$ cat config.mk
export PLATFORM = ihp-sg13g2
export DESIGN_NAME = bus_arbiter
export DESIGN_NICKNAME = d
export VERILOG_FILES = /design/src/rtl/cpu_types_pkg.sv /design/src/rtl/rr_arbiter.sv /design/src/rtl/bus_arbiter.sv
export SDC_FILE = /design/constraint.sdc
export NUM_CORES = 1
export LEC_CHECK = 0
export BUFFER_PORTS_ARGS = -buffer_cell sg13g2_buf_1
export CAP_MARGIN = 20
export CELL_PAD_IN_SITES_DETAIL_PLACEMENT = 0
export CELL_PAD_IN_SITES_GLOBAL_PLACEMENT = 1
export CORE_MARGIN = 20
export CORE_UTILIZATION = 20
export DETAILED_ROUTE_END_ITERATION = 10
export GPL_TIMING_DRIVEN = 0
export PLACE_DENSITY = 0.88
export SYNTH_ARGS = -nofsm -noshare
export SYNTH_HDL_FRONTEND = slang
export SYNTH_SLANG_ARGS = --single-unit
$ cat constraint.sdc
create_clock -name CLK -period 1.4 [get_ports CLK]
set_clock_uncertainty 0.15 [all_clocks]
set_input_delay 0.28 -clock CLK [delete_from_list [all_inputs] [get_ports CLK]]
set_output_delay 0.28 -clock CLK [all_outputs]
set_load 0.02 [all_outputs]
$ cat src/rtl/cpu_types_pkg.sv
// cpu_types_pkg: shared word, RAM status and arbiter state types for the
// cache-to-memory bus.
package cpu_types_pkg;

    typedef logic [31:0] word_t;

    typedef enum logic [1:0] {
        FREE   = 2'd0,
        BUSY   = 2'd1,
        ACCESS = 2'd2,
        ERROR  = 2'd3
    } ramstate_t;

    typedef enum logic [1:0] {
        IDLE = 2'd0,
        DBUS = 2'd1,
        IBUS = 2'd2
    } bus_state_t;

    // Only ACCESS completes a RAM word; FREE, BUSY and ERROR all stall.
    function automatic logic ram_ready(input ramstate_t status);
        return status == ACCESS;
    endfunction

endpackage

$ cat src/rtl/rr_arbiter.sv
// rr_arbiter: two-requester round-robin picker. A lone requester wins; on a
// tie the core that was not served last wins.
module rr_arbiter (
    input  logic [1:0] req,
    input  logic       last,
    output logic       grant,
    output logic       valid
);

    // Pick the winner purely from the request pair and the last-served pointer
    always_comb begin
        valid = |req;
        grant = 1'b0;
        if (req == 2'b11) begin
            grant = ~last;
        end else if (req[1]) begin
            grant = 1'b1;
        end
    end

endmodule

$ cat src/rtl/bus_arbiter.sv
// bus_arbiter: memory-side responder shared by the icache and dcache of two
// cores. Data requests beat instruction requests, a locked data transaction
// keeps the grant across words, and the owner's address is broadcast to the
// other core for snooping.
module bus_arbiter
    import cpu_types_pkg::*;
#(
    parameter int CPUS = 2
) (
    input  logic                  CLK,
    input  logic                  nRST,
    input  logic [CPUS-1:0]       iREN,
    input  word_t [CPUS-1:0]      iaddr,
    output logic [CPUS-1:0]       iwait,
    output word_t [CPUS-1:0]      iload,
    input  logic [CPUS-1:0]       dREN,
    input  logic [CPUS-1:0]       dWEN,
    input  word_t [CPUS-1:0]      daddr,
    input  word_t [CPUS-1:0]      dstore,
    output logic [CPUS-1:0]       dwait,
    output word_t [CPUS-1:0]      dload,
    input  logic [CPUS-1:0]       cctrans,
    input  logic [CPUS-1:0]       ccwrite,
    output logic [CPUS-1:0]       ccwait,
    output word_t [CPUS-1:0]      ccsnoopaddr,
    output logic [CPUS-1:0]       ccinv,
    output logic                  ramREN,
    output logic                  ramWEN,
    output word_t                 ramaddr,
    output word_t                 ramstore,
    input  word_t                 ramload,
    input  ramstate_t             ramstate
);

    bus_state_t state, next_state;
    logic       owner, next_owner;
    logic       other;
    logic       d_last, next_d_last;
    logic       i_last, next_i_last;
    logic       ready;

    logic [1:0] data_req;
    logic [1:0] inst_req;
    logic       d_grant, d_valid;
    logic       i_grant, i_valid;

    assign ready    = ram_ready(ramstate);
    assign other    = ~owner;
    assign data_req = dREN | dWEN | cctrans;
    assign inst_req = iREN;

    rr_arbiter u_data_rr (
        .req   (data_req),
        .last  (d_last),
        .grant (d_grant),
        .valid (d_valid)
    );

    rr_arbiter u_inst_rr (
        .req   (inst_req),
        .last  (i_last),
        .grant (i_grant),
        .valid (i_valid)
    );

    // Grant state, owner and per-class pointers; reset favours CPU0 on a tie
    always_ff @(posedge CLK or negedge nRST) begin
        if (!nRST) begin
            state  <= IDLE;
            owner  <= 1'b0;
            d_last <= 1'b1;
            i_last <= 1'b1;
        end else begin
            state  <= next_state;
            owner  <= next_owner;
            d_last <= next_d_last;
            i_last <= next_i_last;
        end
    end

    // Next grant plus every bus and coherence output for the current owner
    always_comb begin
        next_state  = state;
        next_owner  = owner;
        next_d_last = d_last;
        next_i_last = i_last;
        ramREN      = 1'b0;
        ramWEN      = 1'b0;
        ramaddr     = '0;
        ramstore    = '0;
        iwait       = '1;
        dwait       = '1;
        ccwait      = '0;
        ccinv       = '0;
        ccsnoopaddr = '0;
        iload       = {CPUS{ramload}};
        dload       = {CPUS{ramload}};

        case (state)
            IDLE: begin
                if (d_valid) begin
                    next_state = DBUS;
                    next_owner = d_grant;
                end else if (i_valid) begin
                    next_state = IBUS;
                    next_owner = i_grant;
                end
            end

            DBUS: begin
                ramWEN             = dWEN[owner];
                ramREN             = dREN[owner] & ~dWEN[owner];
                ramaddr            = daddr[owner];
                ramstore           = dstore[owner];
                dwait[owner]       = ~(ready & (dREN[owner] | dWEN[owner]));
                ccwait[other]      = cctrans[owner];
                ccsnoopaddr[other] = daddr[owner];
                ccinv[other]       = ccwrite[owner] | dWEN[owner];
                if ((ready && !cctrans[owner]) || !data_req[owner]) begin
                    next_state  = IDLE;
                    next_d_last = owner;
                end
            end

            IBUS: begin
                ramREN       = 1'b1;
                ramaddr      = iaddr[owner];
                iwait[owner] = ~ready;
                if (ready || !iREN[owner]) begin
                    next_state  = IDLE;
                    next_i_last = owner;
                end
            end

            default: begin
                next_state = IDLE;
            end
        endcase
    end

endmodule

$ cat ihp-sg13g2_excerpts/config.mk
# Excerpt of ihp-sg13g2/config.mk
# A value set with ?= is a default, which the design's own settings replace.
export DONT_USE_CELLS += \
sg13g2_lgcp_1 \
sg13g2_sighold \
sg13g2_slgcp_1 \
sg13g2_dfrbp_2
export IO_PLACER_V ?= Metal2
export IO_PLACER_H ?= Metal3
export MIN_ROUTING_LAYER    ?= Metal2
export MAX_ROUTING_LAYER    ?= Metal5
$ cat ihp-sg13g2_excerpts/tech.lef
# Excerpt of ihp-sg13g2/lef/sg13g2_tech.lef
LAYER Metal1
  TYPE ROUTING ;
  DIRECTION HORIZONTAL ;
  PITCH 0.42 ;
  WIDTH 0.16 ;
END Metal1
LAYER Metal2
  TYPE ROUTING ;
  DIRECTION VERTICAL ;
  PITCH 0.48 ;
  WIDTH 0.20 ;
END Metal2
LAYER Metal3
  TYPE ROUTING ;
  DIRECTION HORIZONTAL ;
  PITCH 0.42 ;
  WIDTH 0.20 ;
END Metal3
LAYER Metal4
  TYPE ROUTING ;
  DIRECTION VERTICAL ;
  PITCH 0.48 ;
  WIDTH 0.20 ;
END Metal4
LAYER Metal5
  TYPE ROUTING ;
  DIRECTION HORIZONTAL ;
  PITCH 0.42 ;
  WIDTH 0.20 ;
END Metal5
# Excerpt of ihp-sg13g2/lef/sg13g2_stdcell.lef
SITE CoreSite
  CLASS CORE ;
  SIZE 0.48 BY 3.78 ;
END CoreSite
$ cat ihp-sg13g2_excerpts/setRC.tcl
# Excerpt of ihp-sg13g2/setRC.tcl
# kohm/um and pF/um, for estimates until the routed wires are extracted.
set_layer_rc -layer Metal2 -resistance 2.53519E-03 -capacitance 1.69121E-04
set_layer_rc -layer Metal3 -resistance 1.54329E-03 -capacitance 1.82832E-04
set_layer_rc -layer Metal4 -resistance 6.31424E-04 -capacitance 1.66454E-04
set_layer_rc -layer Metal5 -resistance 6.84051E-04 -capacitance 8.57431E-05
set_wire_rc -signal -resistance 2.07259E-03 -capacitance 1.73072E-04
set_wire_rc -clock -resistance 2.48603E-03 -capacitance 1.44812E-04
$ cat ihp-sg13g2_excerpts/cells.lib
/* Parts of the Liberty data used for synthesis and timing (excerpt, values as in the source). It
   holds, for a selection of cell families, the type with the most instances after synthesis of the
   first run. It also covers part of the worst setup path after layout of the first run. Delay
   tables are given for some arcs of that path. Everything else is left out. */
/* ihp-sg13g2/lib/sg13g2_stdcell_typ_1p20V_25C.lib */
library (sg13g2_stdcell_typ_1p20V_25C) {
  delay_model : table_lookup;
  capacitive_load_unit (1,pf);
  leakage_power_unit : "1pW";
  time_unit : "1ns";
  voltage_unit : "1V";
  nom_temperature : 25;
  nom_voltage : 1.2;
  operating_conditions (sg13g2_stdcell_typ_1p20V_25C) {
    process : 1;
    temperature : 25;
    voltage : 1.2;
  }
  lu_table_template (TIMING_DELAY_7x7ds1) {
    variable_1 : input_net_transition;
    variable_2 : total_output_net_capacitance;
  }
  cell (sg13g2_a21oi_1) {
    area : 9.072;
    cell_leakage_power : 114.477;
    pin (Y) {
      direction : "output";
      function : "!((A1*A2)+B1)";
    }
    pin (A1) {
      direction : "input";
      capacitance : 0.00301392;
    }
    pin (A2) {
      direction : "input";
      capacitance : 0.00304949;
    }
    pin (B1) {
      direction : "input";
      capacitance : 0.00287829;
    }
  }
  cell (sg13g2_and2_1) {
    area : 9.072;
    cell_leakage_power : 137.61;
    pin (X) {
      direction : "output";
      function : "(A*B)";
    }
    pin (A) {
      direction : "input";
      capacitance : 0.00254256;
    }
    pin (B) {
      direction : "input";
      capacitance : 0.00253612;
    }
  }
  cell (sg13g2_buf_1) {
    area : 7.2576;
    cell_leakage_power : 110.317;
    pin (X) {
      direction : "output";
      function : "A";
    }
    pin (A) {
      direction : "input";
      capacitance : 0.00226339;
    }
  }
  cell (sg13g2_buf_16) {
    area : 45.36;
    pin (X) {
      direction : "output";
      function : "A";
      timing () {
        related_pin : "A";
        timing_sense : positive_unate;
        timing_type : combinational;
        cell_fall (TIMING_DELAY_7x7ds1) {
          index_1 ("0.0186, 0.0966, 0.174, 0.3294, 0.6408, 1.263, 2.5074");
          index_2 ("0.001, 0.3744, 0.624, 1.0368, 1.728, 2.88, 4.8");
          values ( \
            "0.0631229, 0.12956, 0.165312, 0.223308, 0.320019, 0.480939, 0.749005", \
            "0.100157, 0.167888, 0.203552, 0.261638, 0.358405, 0.519348, 0.78702", \
            "0.124746, 0.194519, 0.230303, 0.288416, 0.385101, 0.546034, 0.813954", \
            "0.160312, 0.234926, 0.270804, 0.328902, 0.425571, 0.586231, 0.854067", \
            "0.208986, 0.292811, 0.329244, 0.386726, 0.482565, 0.643289, 0.910704", \
            "0.26891, 0.367907, 0.406347, 0.464199, 0.560185, 0.719694, 0.985989", \
            "0.346639, 0.465055, 0.50836, 0.569306, 0.66554, 0.826143, 1.0922" \
          );
        }
      }
    }
    pin (A) {
      direction : "input";
      capacitance : 0.0170499;
    }
  }
  cell (sg13g2_nand2_1) {
    area : 7.2576;
    cell_leakage_power : 81.2456;
    pin (Y) {
      direction : "output";
      function : "!(A*B)";
    }
    pin (A) {
      direction : "input";
      capacitance : 0.00288593;
    }
    pin (B) {
      direction : "input";
      capacitance : 0.00297812;
    }
  }
  cell (sg13g2_o21ai_1) {
    area : 9.072;
    cell_leakage_power : 126.64;
    pin (Y) {
      direction : "output";
      function : "!((A1+A2)*B1)";
      timing () {
        related_pin : "A2";
        timing_sense : negative_unate;
        timing_type : combinational;
        cell_fall (TIMING_DELAY_7x7ds1) {
          index_1 ("0.0186, 0.0966, 0.174, 0.3294, 0.6408, 1.263, 2.5074");
          index_2 ("0.001, 0.0234, 0.039, 0.0648, 0.108, 0.18, 0.3");
          values ( \
            "0.0393224, 0.133673, 0.19786, 0.304057, 0.481726, 0.777599, 1.27088", \
            "0.0625656, 0.168741, 0.233757, 0.340186, 0.518086, 0.81456, 1.30742", \
            "0.0752713, 0.197652, 0.26575, 0.373535, 0.551716, 0.848064, 1.34173", \
            "0.0903018, 0.244209, 0.320506, 0.435625, 0.617644, 0.914489, 1.40805", \
            "0.105905, 0.314431, 0.408094, 0.540585, 0.739224, 1.04678, 1.54334", \
            "0.119384, 0.412472, 0.536391, 0.703169, 0.938571, 1.28172, 1.80436", \
            "0.127418, 0.532428, 0.707497, 0.935265, 1.23622, 1.65535, 2.25106" \
          );
        }
      }
    }
    pin (A1) {
      direction : "input";
      capacitance : 0.00337155;
    }
    pin (A2) {
      direction : "input";
      capacitance : 0.0033406;
    }
    pin (B1) {
      direction : "input";
      capacitance : 0.00320963;
    }
  }
}
Use of the excerpt's cells after synthesis of the first run --
Instances and area:
- buf_1 | count 135, area of all instances 979.8 um^2
- and2_1 | count 97, area of all instances 880.0 um^2
- nand2_1 | count 97, area of all instances 704.0 um^2
- a21oi_1 | count 70, area of all instances 635.0 um^2
- o21ai_1 | count 42, area of all instances 381.0 um^2
- buf_16 | count 6, area of all instances 272.2 um^2
- other types (19) | count 110, area of all instances 1636.5 um^2
- all cells | count 557, area of all instances 5488.5 um^2

Slew, load and delay along the final worst setup path of the first run --
Loads are pin plus wire capacitance. Wire resistance can move a delay away from a plain table lookup.
Start of the path: path kind reg2out, clock arrival at the launching flip-flop 0.1230 ns
Arcs:
- dfrbpq_2 | pins CLK to Q, edges rise to fall, input wire delay 0.0000 ns, slew at the input 0.0231 ns, output load 0.0138 pF, cell delay 0.1864 ns, output arrival 0.3093 ns
- buf_8 | pins A to X, edges fall to fall, input wire delay 0.0003 ns, slew at the input 0.0343 ns, output load 0.0511 pF, cell delay 0.0875 ns, output arrival 0.3972 ns
- buf_16 | pins A to X, edges fall to fall, input wire delay 0.0015 ns, slew at the input 0.0340 ns, output load 0.0242 pF, cell delay 0.0745 ns, output arrival 0.4732 ns
- buf_16 | pins A to X, edges fall to fall, input wire delay 0.0004 ns, slew at the input 0.0210 ns, output load 0.0835 pF, cell delay 0.0786 ns, output arrival 0.5522 ns
- buf_16 | pins A to X, edges fall to fall, input wire delay 0.0004 ns, slew at the input 0.0304 ns, output load 0.0240 pF, cell delay 0.0728 ns, output arrival 0.6254 ns
- buf_16 | pins A to X, edges fall to fall, input wire delay 0.0005 ns, slew at the input 0.0208 ns, output load 0.0308 pF, cell delay 0.0694 ns, output arrival 0.6953 ns
- buf_1 | pins A to X, edges fall to fall, input wire delay 0.0002 ns, slew at the input 0.0216 ns, output load 0.0045 pF, cell delay 0.0626 ns, output arrival 0.7580 ns
- and2_1 | pins A to X, edges fall to fall, input wire delay 0.0000 ns, slew at the input 0.0238 ns, output load 0.0058 pF, cell delay 0.0707 ns, output arrival 0.8288 ns
- a21oi_1 | pins B1 to Y, edges fall to rise, input wire delay 0.0001 ns, slew at the input 0.0284 ns, output load 0.0070 pF, cell delay 0.0838 ns, output arrival 0.9126 ns
- o21ai_1 | pins A2 to Y, edges rise to fall, input wire delay 0.0001 ns, slew at the input 0.0828 ns, output load 0.0036 pF, cell delay 0.0704 ns, output arrival 0.9831 ns
- buf_2 | pins A to X, edges fall to fall, input wire delay 0.0000 ns, slew at the input 0.0411 ns, output load 0.0288 pF, cell delay 0.1084 ns, output arrival 1.0916 ns
End of the path: data arrival time 1.0926 ns, data required time 0.9700 ns, path slack -0.1226 ns

==> impl_metrics.ini, run 1 <==
[route]
ant_nets = 0
vias = 5299
route.detailed.drc = 0
avgViaCountPerCell = 4.791
drt-total-wl_um = 35070
drtPass1Iterations = 4
wl_per_cell_um = 31.71
first_iter_violations = 151

[finish]
multiInputGateArea_um2 = 3908
drive_above_1_share_pct = 28.75
area.sequential_um2 = 250.4
fillers = 1694
finalNonFillerCells = 1106
area_delta_synth_final_pct = 135.5
antennaDiodeCount = 0
fin_nets = 1345

[clock_network]
cts_tree = done
htreeDepth = 1
cts_root_buf = buf_8
cts_buffer_depth = 2
cts.clk_slew.worst_paths_ns = 0.02
cts_buffers = 3
clk_latency_ns = 0.12
clock-sinks = 5

[synthesis]
syn-num-nets = 795
yosysTopAreaCellShare_pct = 17.85
netlist_instances = 557
synth-compound-area-share_pct = 19.40
yosys.area_share.simple_pct = 34.28
synth_cell_types = 25
synth_commonest_cells = 135 x buf_1, 97 x and2_1, 97 x nand2_1
synthXorXnorAreaFrac_pct = 0
synth_ff_type = dfrbpq_1
yosysMostFrequentCell = buf_1
syn_area_um2 = 5489
ys_warn_count = 1
yosys-top-cells-area = buf_1 18%, and2_1 16%, nand2_1 13%, a21oi_1 12%, mux2_1 11%
avgSynthCellArea_um2 = 9.854
synth_comb_area_leader = simple AND/OR/NAND/NOR gates
synth_mux_area_share_pct = 11.24
yosysTopAreaCell = buf_1
synth_seq_cells = 5
ys_seq_area_share_pct = 4.463

[sta]
min_period_ns = 1.523
drv_slew = 0
max_freq_mhz = 656.8
fin_ws_ns = -0.1226
setup-violations-final = 131
finalHoldViolations = 0
slew_headroom_pct = 93.70
drv_fanout = 0
min_period_over_period_pct = 108.8
worstMarginPinSlew_ns = 0.1579
holdWs_ns = 0.1654
fin_setup_tns_ns = -10.14
rsz0062_at_grt = yes

[worst_setup_path]
worst-path-buf-inv = 7
path_cells = buf_8, buf_16, buf_16, buf_16, buf_16, buf_1, and2_1, a21oi_1, o21ai_1, buf_2
r2r_cells = 13
crit_fanout = 8
r2r_setup_slack_ns = -0.09
path_depth = 10
endpoint_kind = output pin
crit_family = buffers and inverters
worstPathRequired_ns = 0.97
r2r-start = state[1]
r2r_end = d_last
cpMostUsedCell = buf_16
slowest_stage = dfrbpq_2
cp_slowest_stage_delay_ns = 0.19
start_kind = register
crit_type = register to output pin
arrival_ns = 1.09

[placement]
io_buffers = 471
gp_congestion = 0.6847
dp_hpwl_um = 30240
dp_cells = 1063
dp_slack_ns = -0.6042

[grt]
grt.total_usage_pct = 10.20
overflow = 0
grt_pass1_vias = 5525
grt_first_pass_wirelength_um = 46830
antenna_found_initial = 0
grt_max_degree = 9

[min_path]
hold_depth = 2
min_to = i_last
hold_start = i_last
worstHoldPathType = register to register

[job]
drv_cap = 0

[run_status]
violations = negative setup slack
status = finished, violations left

[die]
die-area_um2 = 42300
rows = 43
die_h_um = 205.7
coreArea_um2 = 26840
taps = 0
pin_count = 504
initial_core_util_pct = 20.45
die_x_um = 205.7

[power_and_ir_drop]
ir_drop_v = 0.01565
power_density_nw_per_um2 = 773.1
p_leak_nw = 1013
total_power_w = 0.009993
## power by group
part	internal [W]	total, W	switching [W]
sequential	0.000247	0.000268	0.0000214
combinational	0.00559	0.00950	0.00392
clock	0.000159	0.000220	0.0000599
total	0.00600	0.00999	0.00400
## logic make-up after synthesis
family / Yosys count
and+or+nand+nor: 226
AOI/OAI and AO/OA: 116
muxes: 34
buffers and inverters: 176
DFF: 5
## metrics by stage
stage	area, µm²	utilization [%]
after global placement	8907	33.19
after CTS	11530	42.98
after detailed placement	9161	34.13
final	12930	48.16
after floorplan	5489	-
after global routing	12930	48.16
## repair_timing
action / CTS / global route
gates cloned: 0 / 0
gates resized for setup: 350 / 145
setup buffers: 35 / 15
pin swaps: 44 / 41
endpoints found under the setup margin: 139 / 139
hold buffers: 0 / 0
## routing by layer
| layer | track usage, % | up-vias | routed length (µm) |
|---|---|---|---|
| Metal1 | - | 2775 | - |
| Metal2 | 25.35 | 2431 | 19390 |
| Metal3 | 16.44 | 86 | 15080 |
| Metal4 | 0 | 7 | 582 |
| Metal5 | 0 | - | 24 |
## worst register-to-register path: stages (launching register included)
cell,delay (ns)
dfrbpq_2,0.19
nand2b_2,0.15
buf_1,0.09
buf_1,0.07
buf_1,0.07
buf_1,0.06
buf_1,0.07
buf_1,0.07
buf_2,0.07
buf_1,0.06
buf_1,0.06
buf_1,0.06
o21ai_1,0.09
a21o_1,0.11
## worst max-delay path by stage
stage,start,slack (ns),to
after floorplan,state[1],0.15,dwait[1]
after detailed placement,owner,-0.60,ramstore[6]
after CTS,owner,-0.15,ramaddr[31]
after global placement,owner,-0.08,ramaddr[31]
after global routing,owner,-0.19,ramstore[29]
final,owner,-0.12,ramaddr[4]
## cell usage in the layout (no fill, tap or decap), drive strengths merged
master,instances
buf,718
and2,97
nand2,97
a21oi,70
o21ai,42
mux2,34
nor2,9
inv,7
nand3,5
or2,5
nor2b,5
dfrbpq,5
nand2b,4
a22oi,2
or3,2
nor3,2
a221oi,1
a21o,1
## flip-flops by register name (all words and copies together), names as in the netlist
register and count:
d_last 1, state 2, owner 1, i_last 1
## final cells by class
cell class              count  share of cell area, %
repair buffers            552                  51.56
multi-input cells         376                  30.24
plain buffers             163                  15.20
flip-flops and latches      5                  1.937
clock buffers               3                 0.5474
inverters                   6                 0.4773
clock inverters             1                0.04211
No activity file was read; power rests on OpenSTA's default activity.
==> run 2: changes to the inputs <==
Settings changed: CORE_UTILIZATION 20 to 18, PLACE_DENSITY 0.88 to 0.84.
Clock period 1.4 ns to 1.3 ns, I/O delays scaled along.
==> impl_metrics.ini, run 2 (synthesis results as in run 1) <==
[run_status]
status = finished, violations left
violations = negative setup slack

[finish]
drive_above_1_share_pct = 30.19
mostFrequentLayoutCell = buf_1
antennaDiodeCount = 0
fin_nets = 1352
area_delta_synth_final_pct = 138.0
regMostFlops = state
final_cell_mix = 490 x buf_1, 103 x buf_8, 88 x and2_1, 85 x buf_2, 60 x nand2_1
largest_reg_flops = 2

[sta]
drv_slew = 0
min_period_over_period_pct = 118.9
holdWs_ns = 0.1566
drv_fanout = 0
max_freq_mhz = 646.7
setup-violations-final = 138
worstMarginPinSlew_ns = 0.1723
fin_ws_ns = -0.2463
rsz0062_at_grt = yes
min_period_ns = 1.546
finalHoldViolations = 0
slew_headroom_pct = 93.13

[die]
die_h_um = 214.6
pin_count = 504
initial_core_util_pct = 18.52
coreArea_um2 = 29640
rows = 45
taps = 0
die_x_um = 214.6
die-area_um2 = 46060

[worst_setup_path]
endpoint_kind = output pin
crit_type = register to output pin
startpoint = state[0]
start_kind = register
arrival_ns = 1.14
worstPathRequired_ns = 0.89
r2r-start = state[0]
crit_fanout = 8

[clock_network]
cts_buffer_depth = 2
clock-sinks = 5
cts_root_buf = buf_8
clk_latency_ns = 0.12
cts_hold_buf = 0
cts_tree = done
cts_buffers = 3
cts.clk_slew.worst_paths_ns = 0.02
htreeDepth = 1

[job]
drv_cap = 0

[power_and_ir_drop]
power_density_nw_per_um2 = 848.0
ir_drop_v = 0.02171
p_leak_nw = 1185
total_power_w = 0.01108

[route]
vias = 5391
wl_per_cell_um = 32.20
drtPass1Iterations = 4
ant_nets = 0
route.detailed.drc = 0
first_iter_violations = 243
drt-total-wl_um = 35840
avgViaCountPerCell = 4.844

[placement]
gp_congestion = 0.6744
dp_slack_ns = -0.7115
dp_hpwl_um = 30600
io_buffers = 471

[grt]
grt_pass1_vias = 5497
grt_first_pass_wirelength_um = 47050
grt.total_usage_pct = 9.411
overflow = 0
grt_max_degree = 9
antenna_found_initial = 0

[min_path]
worstHoldPathType = register to register
hold_start = i_last
[run 2: cell types whose count changed in the layout (fill, tap and decap cells not counted), sizes merged]
cell / delta
buf: +7
[run 2: repair_timing]
action                     CTS  global route
setup endpoints to repair  139           139
setup buffers               34            20
gates resized for setup    354           149
pin swaps                   33            38
cloned                       0             0
[run 2: cell type report]
class,count,area [µm²]
flip-flops and latches,5,248.6
multi-input cells,376,3970
repair buffers,558,6626
clock inverters,1,5.443
fillers,1884,16570
plain buffers,164,2099
clock buffers,3,70.76
inverters,6,45.36
[run 2: per-stage QoR]
| step | cell area, µm² | setup TNS, ns | instances | utilization [%] |
|---|---|---|---|---|
| after floorplan | 5489 | 0 | 557 | - |
| final | 13070 | -25.34 | 1113 | 44.08 |
| after global routing | 13070 | -34.30 | 1113 | 44.08 |
| after detailed placement | 9161 | -63.60 | 1063 | 30.91 |
| after global placement | 8907 | -5.661 | 1028 | 30.05 |
| after CTS | 11640 | -23.47 | 1098 | 39.28 |
[run 2: path summary, 6_finish.rpt]
| kind | end | slack [ns] | cells past startpoint |
|---|---|---|---|
| setup reg to reg | d_last | -0.21 | 15 |
| min in group asynchronous | state[1] | 0.26 | 1 |
| hold reg to reg | i_last | 0.16 | 2 |
| hold / removal | i_last | 0.16 | 2 |
| setup / recovery | ramaddr[9] | -0.25 | 8 |
| max in group asynchronous | d_last | 0.72 | 1 |
[run 2: report_power, final]
part / switching (W) / total, W / internal (W)
clock network: 0.0000526 / 0.000225 / 0.000171
logic: 0.00439 / 0.0106 / 0.00619
registers: 0.0000177 / 0.000281 / 0.000263
total: 0.00446 / 0.0111 / 0.00662
[run 2: worst max-delay path: stages, from the launching register on]
cell	delay (ns)
dfrbpq_1	0.18
buf_8	0.08
buf_8	0.07
nand2b_1	0.10
buf_8	0.11
buf_8	0.08
buf_8	0.08
o21ai_1	0.17
buf_2	0.15
[run 2: metal layers]
| metal | up-vias | wire (µm) | global-route usage [%] |
|---|---|---|---|
| Metal1 | 2790 | - | - |
| Metal2 | 2485 | 19550 | 23.20 |
| Metal3 | 116 | 15610 | 15.28 |
| Metal4 | 0 | 676 | 0 |
| Metal5 | - | 0 | 0 |
